File: config.mk
export PLATFORM = ihp-sg13g2
export DESIGN_NAME = l2c_cout_nch
export DESIGN_NICKNAME = d
export VERILOG_FILES = /design/src/rtl/l2c_cout_nch.sv
export SDC_FILE = /design/constraint.sdc
export NUM_CORES = 1
export LEC_CHECK = 0
export ABC_AREA = 1
export BUFFER_PORTS_ARGS = -buffer_cell sg13g2_buf_2
export CAP_MARGIN = 20
export CELL_PAD_IN_SITES_DETAIL_PLACEMENT = 0
export CELL_PAD_IN_SITES_GLOBAL_PLACEMENT = 1
export CORE_AREA = 20 20 270 273
export CTS_CLUSTER_SIZE = 7
export DETAILED_ROUTE_END_ITERATION = 12
export DIE_AREA = 0 0 290 293
export GPL_ROUTABILITY_DRIVEN = 0
export GPL_TIMING_DRIVEN = 1
export MAX_ROUTING_LAYER = Metal4
export PLACE_DENSITY = 0.69
export SKIP_CTS_REPAIR_TIMING = 1
export SLEW_MARGIN = 20
export SYNTH_ARGS = -nofsm -noshare
export SYNTH_HDL_FRONTEND = slang
export SYNTH_SLANG_ARGS = --single-unit
export TNS_END_PERCENT = 50
File: constraint.sdc
create_clock -name clk -period 1.7 [get_ports clk]
set_input_delay 0.085 -clock clk [delete_from_list [all_inputs] [get_ports clk]]
set_output_delay 0.085 -clock clk [all_outputs]
set_load 0.05 [all_outputs]
File: src/rtl/l2c_cout_nch.sv
// l2c_cout_nch: N-channel L2C response arbiter feeding a registered output FIFO.
// Round-robin or fixed-priority grant; downstream back-pressure via out_ack/full.
module l2c_cout_nch #(
  parameter int NCH    = 4,
  parameter int UID_W  = 8,
  parameter int DATA_W = 32,
  parameter int DEPTH  = 4
) (
  input  logic                  clk,
  input  logic                  rst,
  input  logic                  prio_mode,
  input  logic [NCH-1:0]        req,
  input  logic [NCH*UID_W-1:0]  req_uid,
  input  logic [NCH*DATA_W-1:0] req_data,
  output logic [NCH-1:0]        ack,
  output logic                  out_rdy,
  output logic [UID_W-1:0]      out_uid,
  output logic [DATA_W-1:0]     out_data,
  input  logic                  out_ack,
  output logic                  full
);

  localparam int PW = (NCH > 1) ? $clog2(NCH) : 1;
  localparam int AW = (DEPTH > 1) ? $clog2(DEPTH) : 1;
  localparam int CW = AW + 1;

  logic [PW-1:0]     ptr_q, ptr_d;
  logic [AW-1:0]     wr_q, wr_d;
  logic [AW-1:0]     rd_q, rd_d;
  logic [CW-1:0]     count_q, count_d;
  logic              full_q, full_d;
  logic [UID_W-1:0]  uid_mem_q [DEPTH];
  logic [UID_W-1:0]  uid_mem_d [DEPTH];
  logic [DATA_W-1:0] data_mem_q [DEPTH];
  logic [DATA_W-1:0] data_mem_d [DEPTH];

  logic          found;
  logic [PW-1:0] win;
  logic          push;
  logic          pop;

  // Search starts at ptr in round-robin mode, at channel 0 in fixed mode.
  always_comb begin
    int            idx;
    logic [PW-1:0] idx_p;
    found = 1'b0;
    win   = '0;
    for (int i = 0; i < NCH; i++) begin
      idx = prio_mode ? i : int'(ptr_q) + i;
      if (idx >= NCH) idx = idx - NCH;
      idx_p = PW'(idx);
      if (!found && req[idx_p]) begin
        found = 1'b1;
        win   = idx_p;
      end
    end
  end

  always_comb begin
    ack = '0;
    if (found && !rst && !full_q) ack = NCH'(1) << win;
  end

  assign push = |ack;
  assign pop  = out_ack && (count_q != '0);

  always_comb begin
    ptr_d      = ptr_q;
    wr_d       = wr_q;
    rd_d       = rd_q;
    uid_mem_d  = uid_mem_q;
    data_mem_d = data_mem_q;
    if (push && !prio_mode) begin
      ptr_d = (win == PW'(NCH - 1)) ? '0 : win + 1'b1;
    end
    if (push) begin
      uid_mem_d[wr_q]  = req_uid[int'(win)*UID_W +: UID_W];
      data_mem_d[wr_q] = req_data[int'(win)*DATA_W +: DATA_W];
      wr_d             = wr_q + 1'b1;
    end
    if (pop) rd_d = rd_q + 1'b1;
    count_d = count_q + CW'(push) - CW'(pop);
    full_d  = (count_d == CW'(DEPTH));
  end

  always_ff @(posedge clk) begin
    if (rst) begin
      ptr_q   <= '0;
      wr_q    <= '0;
      rd_q    <= '0;
      count_q <= '0;
      full_q  <= 1'b0;
    end else begin
      ptr_q   <= ptr_d;
      wr_q    <= wr_d;
      rd_q    <= rd_d;
      count_q <= count_d;
      full_q  <= full_d;
    end
  end

  // Storage needs no reset: count gates every read of it.
  always_ff @(posedge clk) begin
    uid_mem_q  <= uid_mem_d;
    data_mem_q <= data_mem_d;
  end

  assign out_rdy  = (count_q != '0);
  assign out_uid  = out_rdy ? uid_mem_q[rd_q] : '0;
  assign out_data = out_rdy ? data_mem_q[rd_q] : '0;
  assign full     = full_q;

endmodule

Word-level counts from Yosys, hierarchy flattened:

Index checks and enable logic that the tools add are counted.

* add/subtract/negate cells: 12
* magnitude comparators: 11
* eq/ne operators: 2
* shifts and indexed selects: 3
* multiplexer cells: 40
* bitwise operators: 2
* reductions and logical operators: 16

Operator list (count)
* $bwmux W128: 1
* $mux W32: 4
* $shiftx A128 B8 Y32: 1
* $bmux W32 S2: 1
* $demux W32 S2: 1
* $bwmux W32: 1
* $mux W8: 4
* $shiftx A32 B6 Y8: 1
* $mux W2: 10
* $bmux W8 S2: 1
* $demux W8 S2: 1
* $ge A3 B3 Y1 const B: 5
* $lt A2 B3 Y1 const B: 4
* $mux W3: 3
* $bmux W1 S2: 4
* $logic_and A1 B1 Y1: 8
* $mux W1: 8
* $sub A2 B1 Y2 const B: 4
* $add A2 B1 Y2 const B: 3
* $add A2 B2 Y3 const B: 2
* $logic_not A1 Y1: 6
* $not A2 Y3: 2
* $mux W4: 1
* $reduce_or A4 Y1: 1
* other kinds (9): 9

* register bits: 170
* input port bits: 168
* output and inout bits: 46
* logic and storage cells: 99

Longest topological paths before layout:

Gate-level depths: netlist of run 1.

* word-level depth: 22
* depth in mapped cells: 19
* depth with buffers taken out: 15

Worst setup path after synthesis of run 1:

Ideal clock, no wire load.

* path kind: flip-flop to output port
* from: register ptr_q[0]
* to: output port ack[1]
* data arrival time: 1536 ps
* slack: 79 ps
* stages on the path, launching flop included: 14
* path buffers: 5
* path through: dfrbpq_1 > buf_16 > nand2_2 > buf_8 > nand2_1 > nand2_2 > nand2_2 > nand2_2 > o21ai_1 > nand2_2 > buf_8 > buf_8 > buf_8 > nor3_1

* longest elaborated chain between the ends: 18

Ends and longest elaborated chain
* start, declared: line 27 `logic [PW-1:0] ptr_q, ptr_d;`
* start signal, assigned: line 94 `ptr_q <= ptr_d;`
* parallel branches: the longest is 17 deep, another holds $add A2 B1 Y3
* $mux W4 *: line 61 `if (found && !rst && !full_q) ack = NCH'(1) << win;`
* end, declared: line 15 `output logic [NCH-1:0] ack,`

Mark *: on every way between the ends. The select of a mux whose other input is x is not followed.

Worst setup path after layout of run 1:

Same ends and word-level chain as after synthesis.

==> results.cfg, run 1 <==
[clocking]
clock_path_buffers = 3
cts_buffers = 49
htreeDepth = 5
cts.sinks = 170
insertion_delay_ns = 0.37
cts_tree = done
path_clk_slew_ns = 0.03
cts_root_buffer = buf_8

[worst_setup_path]
crit_buf_inv = 5
cp-end-kind = primary output
critPathTopFamily = simple AND/OR/NAND/NOR gates
crit_chain = nand2_2, buf_8, nand2_2, nand2_2, nor2_2, nor2_1, nand2_2, nand3_1, buf_2, buf_8, buf_4, nor3_2, buf_8
critical_path.startpoint_type = register
slowest_delay_ns = 0.21
worst-path-max-fanout = 6
cp_common_cell = nand2_2
worstPathArrival_ns = 1.76
critical_path_class = register to primary output
crit_slowest_cell = dfrbpq_2
crit_required_ns = 1.62

[outcome]
status = complete, but fails checks
violations = fanout limit, setup timing

[timing]
setup_viol = 40
holdWs_ns = 0.0332
drv_slew = 0
drv_fanout = 1
rsz0062_at_grt = true
fin_ws_ns = -0.149
hold_violations = 0
fmax_mhz = 541
min_period_over_period = 1.09
tightest_slew_ns = 0.305
fin_skew_ns = 0.00755
post-route-min-period_ns = 1.85
relSlewSlack = 0.878
timing.setup.tns_ns = -2.51

[global_routing]
grt_usage = 0.108
grt.overflow.total = 0
grt_first_pass_wirelength_um = 76300
grt_pass1_vias = 11000
grt_start_max_net_pins = 17
antenna_found_initial = 0

[power]
p_sw_frac = 0.323
ir_worst_vdd_uv = 45700
power.internal_uw = 14000
finalPower_uw = 20700
p_leak_uw = 2.33
seqPwrFrac = 0.412
combPwrFrac = 0.385
pwr-share-clk = 0.202
p_switching_uw = 6700
powerDensity_nw_per_um2 = 747

[drt]
post-route-drc-count = 0
post_drt_via_cell_ratio = 5.02
postRouteAntennaNets = 0
avgRoutedWirePerCell_um = 25.3
routed_wirelength_um = 51900
vias = 10300
firstDrtPassIters = 4
dr.first_iter.drc_count = 353

[synth]
postSynthCellCount = 1519
synthTopCellsByArea = dfrbpq_1, nand2_2, nand2_1, nor2b_2, nor3_1
netlist_area_um2 = 21000
synth_top_area_frac = 0.397
synth-main-ff-cell = dfrbpq_1
ys_top_cells_by_count = nand2_2, nand2_1, dfrbpq_1
synth.avg_cell_area_um2 = 13.8
ys_ff_latch = 170
yosys.cell_types.count = 26
yosysMostFrequentCell = nand2_2
synth_warnings = 1
seq_area_frac_synth = 0.397
yosys.area.top_type = dfrbpq_1

[finish]
fin_cells = 2053
diodes = 0
drive_gt1_frac = 0.477
num-nets-final = 2213
area_growth_syn_to_layout_pct = 32.3

[job]
cap_violations = 0

[placed_design]
dp_hpwl_um = 40200
port_buffers = 213
dp_cells = 1967

[floorplan]
rows = 66
initial_utilization = 0.337
fp.dieW_um = 290
dieArea_um2 = 85000
tap_cells = 0
io-pin-count = 214
core_um2 = 62300
die_h_um = 293

[min_path]
hold_path.class = input pin to register
placed cells by master (no fill, tap or decap), drive strengths merged:
| master | Yosys | layout |
|---|---|---|
| nand2b | 78 | 78 |
| buf | 99 | 454 |
| tiehi | 1 | 170 |
| xor2 | 2 | 2 |
| nand4 | 2 | 2 |
| nor2 | 117 | 117 |
| xnor2 | 4 | 4 |
| nor3 | 92 | 92 |
| nand3 | 47 | 47 |
| dfrbpq | 170 | 170 |
| a21oi | 86 | 86 |
| nand2 | 555 | 555 |
| inv | 139 | 149 |
| nor2b | 81 | 81 |
| o21ai | 46 | 46 |
power groups by stage:
stage	Clock, uW	Sequential (uW)	Combinational [uW]
finish	4200	8550	7990
global route	4420	8680	8720
CTS	4250	8550	7360
detailed placement	0	8590	7320
global placement	0	8560	7260
floorplan	0	8420	5270
final timing paths:
check                            from                       end  slack, ns  cells after the start
max             ptr_q[0]$_SDFFE_PP0P_                    ack[1]      -0.15                     13
min                         prio_mode     ptr_q[0]$_SDFFE_PP0P_       0.03                      4
max reg2reg     ptr_q[0]$_SDFFE_PP0P_   uid_mem_q[25]$_DFFE_PP_      -0.10                     21
min reg2reg  data_mem_q[93]$_DFFE_PP_  data_mem_q[93]$_DFFE_PP_       0.30                      2
layout make-up:
class / count / area [um2]
fillers: 3934 / 34500
multi-input cells: 1110 / 11200
flip-flops and latches: 170 / 8330
repair buffers: 405 / 4640
clock buffers: 49 / 1500
tie cells: 170 / 1230
inverters: 139 / 777
clock inverters: 10 / 54.4
worst reg2reg max path, stage by stage (launching register included):
cell and delay (ns):
dfrbpq_2 0.21, nand2_2 0.10, buf_8 0.11, nand2_1 0.04
nand2_2 0.08, nor2_2 0.06, nor2_1 0.04, nand2_1 0.03
nand3_1 0.10, nand2_2 0.08, buf_2 0.09, nand2_2 0.08
buf_8 0.09, buf_1 0.08, buf_8 0.08, buf_16 0.08
buf_2 0.08, nor2b_2 0.05, nor2_2 0.04, nand2_2 0.08
nand2_2 0.06, nand2_2 0.03
cell families after synthesis:
group,after synthesis,synth area share
buffers and inverters,238,0.0934
AO/OA/AOI/OAI,132,0.0573
XOR/XNOR,6,0.00415
flip-flops,170,0.397
AND/OR/NAND/NOR,972,0.448
other,1,0.000346
sequential cells by signal, indices dropped and copies added (netlist names):
name,flops
data_mem_q,128
uid_mem_q,32
count_q,3
ptr_q,2
rd_q,2
wr_q,2
full,1
metal layers:
metal | up-vias | wire (um) | global-route usage | part of all wire
Metal3 | 93 | 23200 | 0.130 | 0.45
Metal2 | 4515 | 28000 | 0.186 | 0.54
Metal5 | - | 0 | - | 0
Metal4 | 0 | 655 | 0.000459 | 0.013
Metal1 | 5688 | - | - | -
per-stage QoR:
stage | util | worst slack, ns | instance area (um2)
floorplan | - | 0.0794 | 22200
global placement | 0.396 | 0.00733 | 24700
detailed placement | 0.396 | -0.0331 | 24700
CTS | 0.421 | -0.324 | 26200
global route | 0.446 | -0.285 | 27800
finish | 0.446 | -0.149 | 27800
No activity file was read; power rests on OpenSTA's default activity.
==> run 2, diff against run 1 <==
Settings changed: ABC_AREA 1 to unset, CORE_AREA 20 20 270 273 to 20 20 252 302, DIE_AREA 0 0 290 293 to 0 0 272 322, PLACE_DENSITY 0.69 to 0.68.
Clock period 1.7 ns to 1.85 ns, I/O delays scaled along.
==> run 2 against run 1 <==
The run ends with fanout limit unresolved; final cell count is 1.0% higher; die area is 3.1% higher; sequential power is 14% lower; worst hold slack worse by 0.021 ns; first-iteration DRC count is 120% higher.
==> results.cfg, run 2 <==
[floorplan]
fp.dieW_um = 272
initial_utilization = 0.340
io-pin-count = 214
die_h_um = 322
dieArea_um2 = 87600
rows = 73
core_um2 = 64000
tap_cells = 0

[synth]
netlist_area_um2 = 21800
synthTopCellsByArea = dfrbpq_1, nand3_1, nand4_1, o21ai_1, mux4_1
synth-main-ff-cell = dfrbpq_1
ys_ff_latch = 170
postSynthCellCount = 1495
synth.avg_cell_area_um2 = 14.6
synth_top_area_frac = 0.383
ys_top_cells_by_count = nand3_1, nand2_1, o21ai_1
seq_area_frac_synth = 0.383
synth_warnings = 1
yosys.cell_types.count = 35
yosysMostFrequentCell = nand3_1
yosys.area.top_type = dfrbpq_1

[timing]
relSlewSlack = 0.837
setup_viol = 0
drv_slew = 0
tightest_slew_ns = 0.407
fmax_mhz = 559
min_period_over_period = 0.967
rsz0062_at_grt = true
fin_ws_ns = 0.0618
hold_violations = 0
holdWs_ns = 0.0126
fin_skew_ns = 0.00483
post-route-min-period_ns = 1.79
drv_fanout = 1

[global_routing]
grt.overflow.total = 0
grt_first_pass_wirelength_um = 96600
grt_start_max_net_pins = 17
grt_usage = 0.133
grt_pass1_vias = 12900
antenna_found_initial = 0

[finish]
final_cell_mix = nand3_1, buf_2, nand2_1
num-nets-final = 2234
largest_register = data_mem_q
utilization = 0.446
finish.instance_area_um2 = 28500
multi_input_area_um2 = 11300
layout.filler_cells = 3994
area_growth_syn_to_layout_pct = 31.0
diodes = 0
drive_gt1_frac = 0.197
top_regs = data_mem_q (128), uid_mem_q (32), count_q (3)
seqCellArea_um2 = 8330
largest_register_ffs = 128
final_common_cell = nand3_1

[drt]
postRouteAntennaNets = 0
post-route-drc-count = 0
routed_wirelength_um = 66700
vias = 13100
post_drt_via_cell_ratio = 6.32
dr.first_iter.drc_count = 769
avgRoutedWirePerCell_um = 32.2
firstDrtPassIters = 4

[clocking]
cts_tree = done
cts_buffers = 49
cts.sinks = 170
cts_root_buffer = buf_8
path_clk_slew_ns = 0.03
htreeDepth = 5
insertion_delay_ns = 0.38
clock_path_buffers = 3

[placed_design]
dpl_cell_area_um2 = 25300
dp_hpwl_um = 52200
pre_cts_slack_ns = -0.0301
port_buffers = 213

[worst_setup_path]
crit_required_ns = 1.76
worst-path-max-fanout = 8
cp-end-kind = primary output
reg2reg_slack_ns = 0.11
worstPathArrival_ns = 1.70
critical_path_class = register to primary output
critical_path.startpoint_type = register

[job]
cap_violations = 0

[outcome]
status = complete, but fails checks
violations = fanout limit

[power]
powerDensity_nw_per_um2 = 526
ir_worst_vdd_uv = 7890
p_leak_uw = 2.38

[min_path]
hold_path.class = input pin to register
==> run 2: final cells by class <==
| class | instances | area share |
|---|---|---|
| Inverter | 46 | 0.00878 |
| Tie cell | 170 | 0.0433 |
| Multi-Input combinational cell | 1081 | 0.397 |
| Sequential cell | 170 | 0.292 |
| Clock inverter | 10 | 0.00191 |
| Clock buffer | 49 | 0.0528 |
| Timing Repair Buffer | 548 | 0.204 |
==> run 2: path summary, 6_finish.rpt <==
kind                      startpoint                        end  cells after the start
min reg2reg  data_mem_q[7]$_DFFE_PP_    data_mem_q[7]$_DFFE_PP_                      2
max reg2reg    ptr_q[1]$_SDFFE_PP0P_  data_mem_q[125]$_DFFE_PP_                     10
max            ptr_q[1]$_SDFFE_PP0P_                     ack[0]                      9
min                          out_ack       rd_q[0]$_SDFFE_PP0P_                      4
==> run 2: power by group <==
group / switching (uW) / internal [uW] / total (uW)
combinational: 2060 / 1670 / 3730
sequential: 477 / 6890 / 7370
clock: 1310 / 2580 / 3900
total: 3850 / 11100 / 15000
==> run 2: per-stage QoR <==
step	power, uW	setup TNS [ns]	instances
floorplan	9800	0	1664
global placement	10900	-0.0975	1919
detailed placement	11000	-0.158	1919
CTS	14900	-1.02	1978
global route	15600	-0.300	2074
finish	15000	0	2074
==> run 2: logic make-up (layout without fill, tap and decap cells) <==
family          after synthesis  count (layout)  share of synthesized area
other cells                   1             170                   0.000334
simple gates                799             799                      0.340
compound gates              236             236                      0.100
buf+inv                     243             653                      0.102
flops                       170             170                      0.383
mux                          41              41                     0.0709
xor+xnor                      5               5                    0.00334
==> run 2: layer usage <==
layer	wire (um)	global-route usage	vias up
Metal5	0	-	-
Metal1	-	-	6545
Metal4	2750	0.00279	0
Metal3	29800	0.158	419
Metal2	34100	0.233	6152
==> run 2: worst max-delay path, stage by stage, from the launching register on <==
cell and delay (ns):
dfrbpq_2 0.23, nor2_2 0.06, a221oi_1 0.24, and3_2 0.22
a21oi_2 0.05, and2_2 0.13, buf_8 0.09, buf_16 0.08
nor3_2 0.10, buf_8 0.12
==> run 3, diff against run 2 <==
Clock period 1.85 ns to 1.82 ns, I/O delays scaled along.
==> run 3 against run 2 <==
The flow finishes with violations (fanout limit, setup timing); final area is 0.92% higher; first-iteration DRC count is 4.2% lower; power is 2.0% higher; via count is 1.0% lower; critical endpoint is now ack[2]; highest routed layer unchanged.
==> results.cfg, run 3 (synthesis gave the netlist of run 2 again) <==
[clocking]
cts.sinks = 170
clock_path_buffers = 3
insertion_delay_ns = 0.38
htreeDepth = 5
cts_tree = done
cts_root_buffer = buf_8
cts_buffers = 49
path_clk_slew_ns = 0.03

[worst_setup_path]
worst-path-max-fanout = 6
crit_slowest_cell = dfrbpq_2
worstPathArrival_ns = 1.76
crit_chain = buf_4, nor2b_2, a22oi_1, o21ai_1, nand3_1, buf_1, nand2_1, a22oi_1, nor2_2, buf_8
cp_common_cell = a22oi_1
critical_path.startpoint_type = register
crit_required_ns = 1.73
reg2reg_slack_ns = 0.07
slowest_delay_ns = 0.22
cp-end-kind = primary output
critical_path_class = register to primary output

[finish]
top_regs = data_mem_q (128), uid_mem_q (32), count_q (3)
final_common_cell = nand3_1
area_growth_syn_to_layout_pct = 32.2
diodes = 0
finish.instance_area_um2 = 28800
drive_gt1_frac = 0.204
layout.filler_cells = 4009
largest_register_ffs = 128
num-nets-final = 2251
utilization = 0.450
final_cell_mix = nand3_1, buf_2, nand2_1
fin_cells = 2091
largest_register = data_mem_q

[global_routing]
grt_pass1_vias = 13000
antenna_found_initial = 0
grt_first_pass_wirelength_um = 96700
grt.overflow.total = 0
grt_start_max_net_pins = 17
grt_usage = 0.134

[timing]
rsz0062_at_grt = true
setup_viol = 1
drv_slew = 0
fmax_mhz = 542
fin_ws_ns = -0.0262
post-route-min-period_ns = 1.85
timing.setup.tns_ns = -0.0262
min_period_over_period = 1.01
relSlewSlack = 0.862
hold_violations = 0
fin_skew_ns = 0.0106
drv_fanout = 1
tightest_slew_ns = 0.345

[min_path]
hold_path.class = input pin to register

[placed_design]
dpl_cell_area_um2 = 25400
dp_hpwl_um = 51900
dp_cells = 1927
pre_cts_slack_ns = 0.000441
port_buffers = 213

[floorplan]
dieArea_um2 = 87600
fp.dieW_um = 272
core_um2 = 64000
die_h_um = 322
rows = 73
initial_utilization = 0.340
tap_cells = 0
io-pin-count = 214

[drt]
postRouteAntennaNets = 0
avgRoutedWirePerCell_um = 31.8
post_drt_via_cell_ratio = 6.21
wl_metal3_um = 29600
dr.first_iter.drc_count = 737
wl_metal2_um = 35000
post-route-drc-count = 0
firstDrtPassIters = 5
routed_wirelength_um = 66500
dr_wl_metal4_um = 1940
routed.top_layer = Metal4
vias = 13000

[power]
ir_worst_vdd_uv = 11400
p_leak_uw = 2.36
powerDensity_nw_per_um2 = 532

[job]
cap_violations = 0

[outcome]
status = complete, but fails checks
violations = fanout limit, setup timing
==> run 3: area by class of cell <==
class                           count  area (um2)  area share
Inverter                           46         250     0.00870
Sequential cell                   170        8330       0.290
Tie cell                          170        1230      0.0429
Multi-Input combinational cell   1081       11300       0.394
Clock buffer                       49        1500      0.0523
Clock inverter                     10        54.4     0.00189
Timing Repair Buffer              565        6060       0.211
==> run 3: report_power, final <==
group / switching, uW / total, uW / internal, uW
clock: 1350 / 3980 / 2630
sequential: 489 / 7490 / 7000
combinational: 2100 / 3830 / 1730
==> run 3: stage by stage <==
step	power, uW	hold WS (ns)
finish	15300	0.0414
global placement	11100	0.249
global route	16000	0.0131
floorplan	9960	0.242
detailed placement	11200	0.246
CTS	15100	-0.173
==> run 3: critical path, delay by kind of cell (launching register included) <==
kind            cells  cell delay (ns)
compound gates      3             0.33
buf+inv             3             0.35
flops               1             0.22
simple gates        4             0.47
==> run 3: final timing paths <==
kind / start / to / cells past startpoint
max: ptr_q[0]$_SDFFE_PP0P_ / ack[2] / 10
min: req_data[24] / data_mem_q[56]$_DFFE_PP_ / 5
max reg2reg: ptr_q[0]$_SDFFE_PP0P_ / data_mem_q[32]$_DFFE_PP_ / 12
min reg2reg: data_mem_q[47]$_DFFE_PP_ / data_mem_q[47]$_DFFE_PP_ / 2
==> run 3: metal layers <==
layer,up-vias,global-route usage
Metal1,6592,-
Metal2,6057,0.236
Metal4,0,0.000833
Metal5,-,-
Metal3,330,0.159
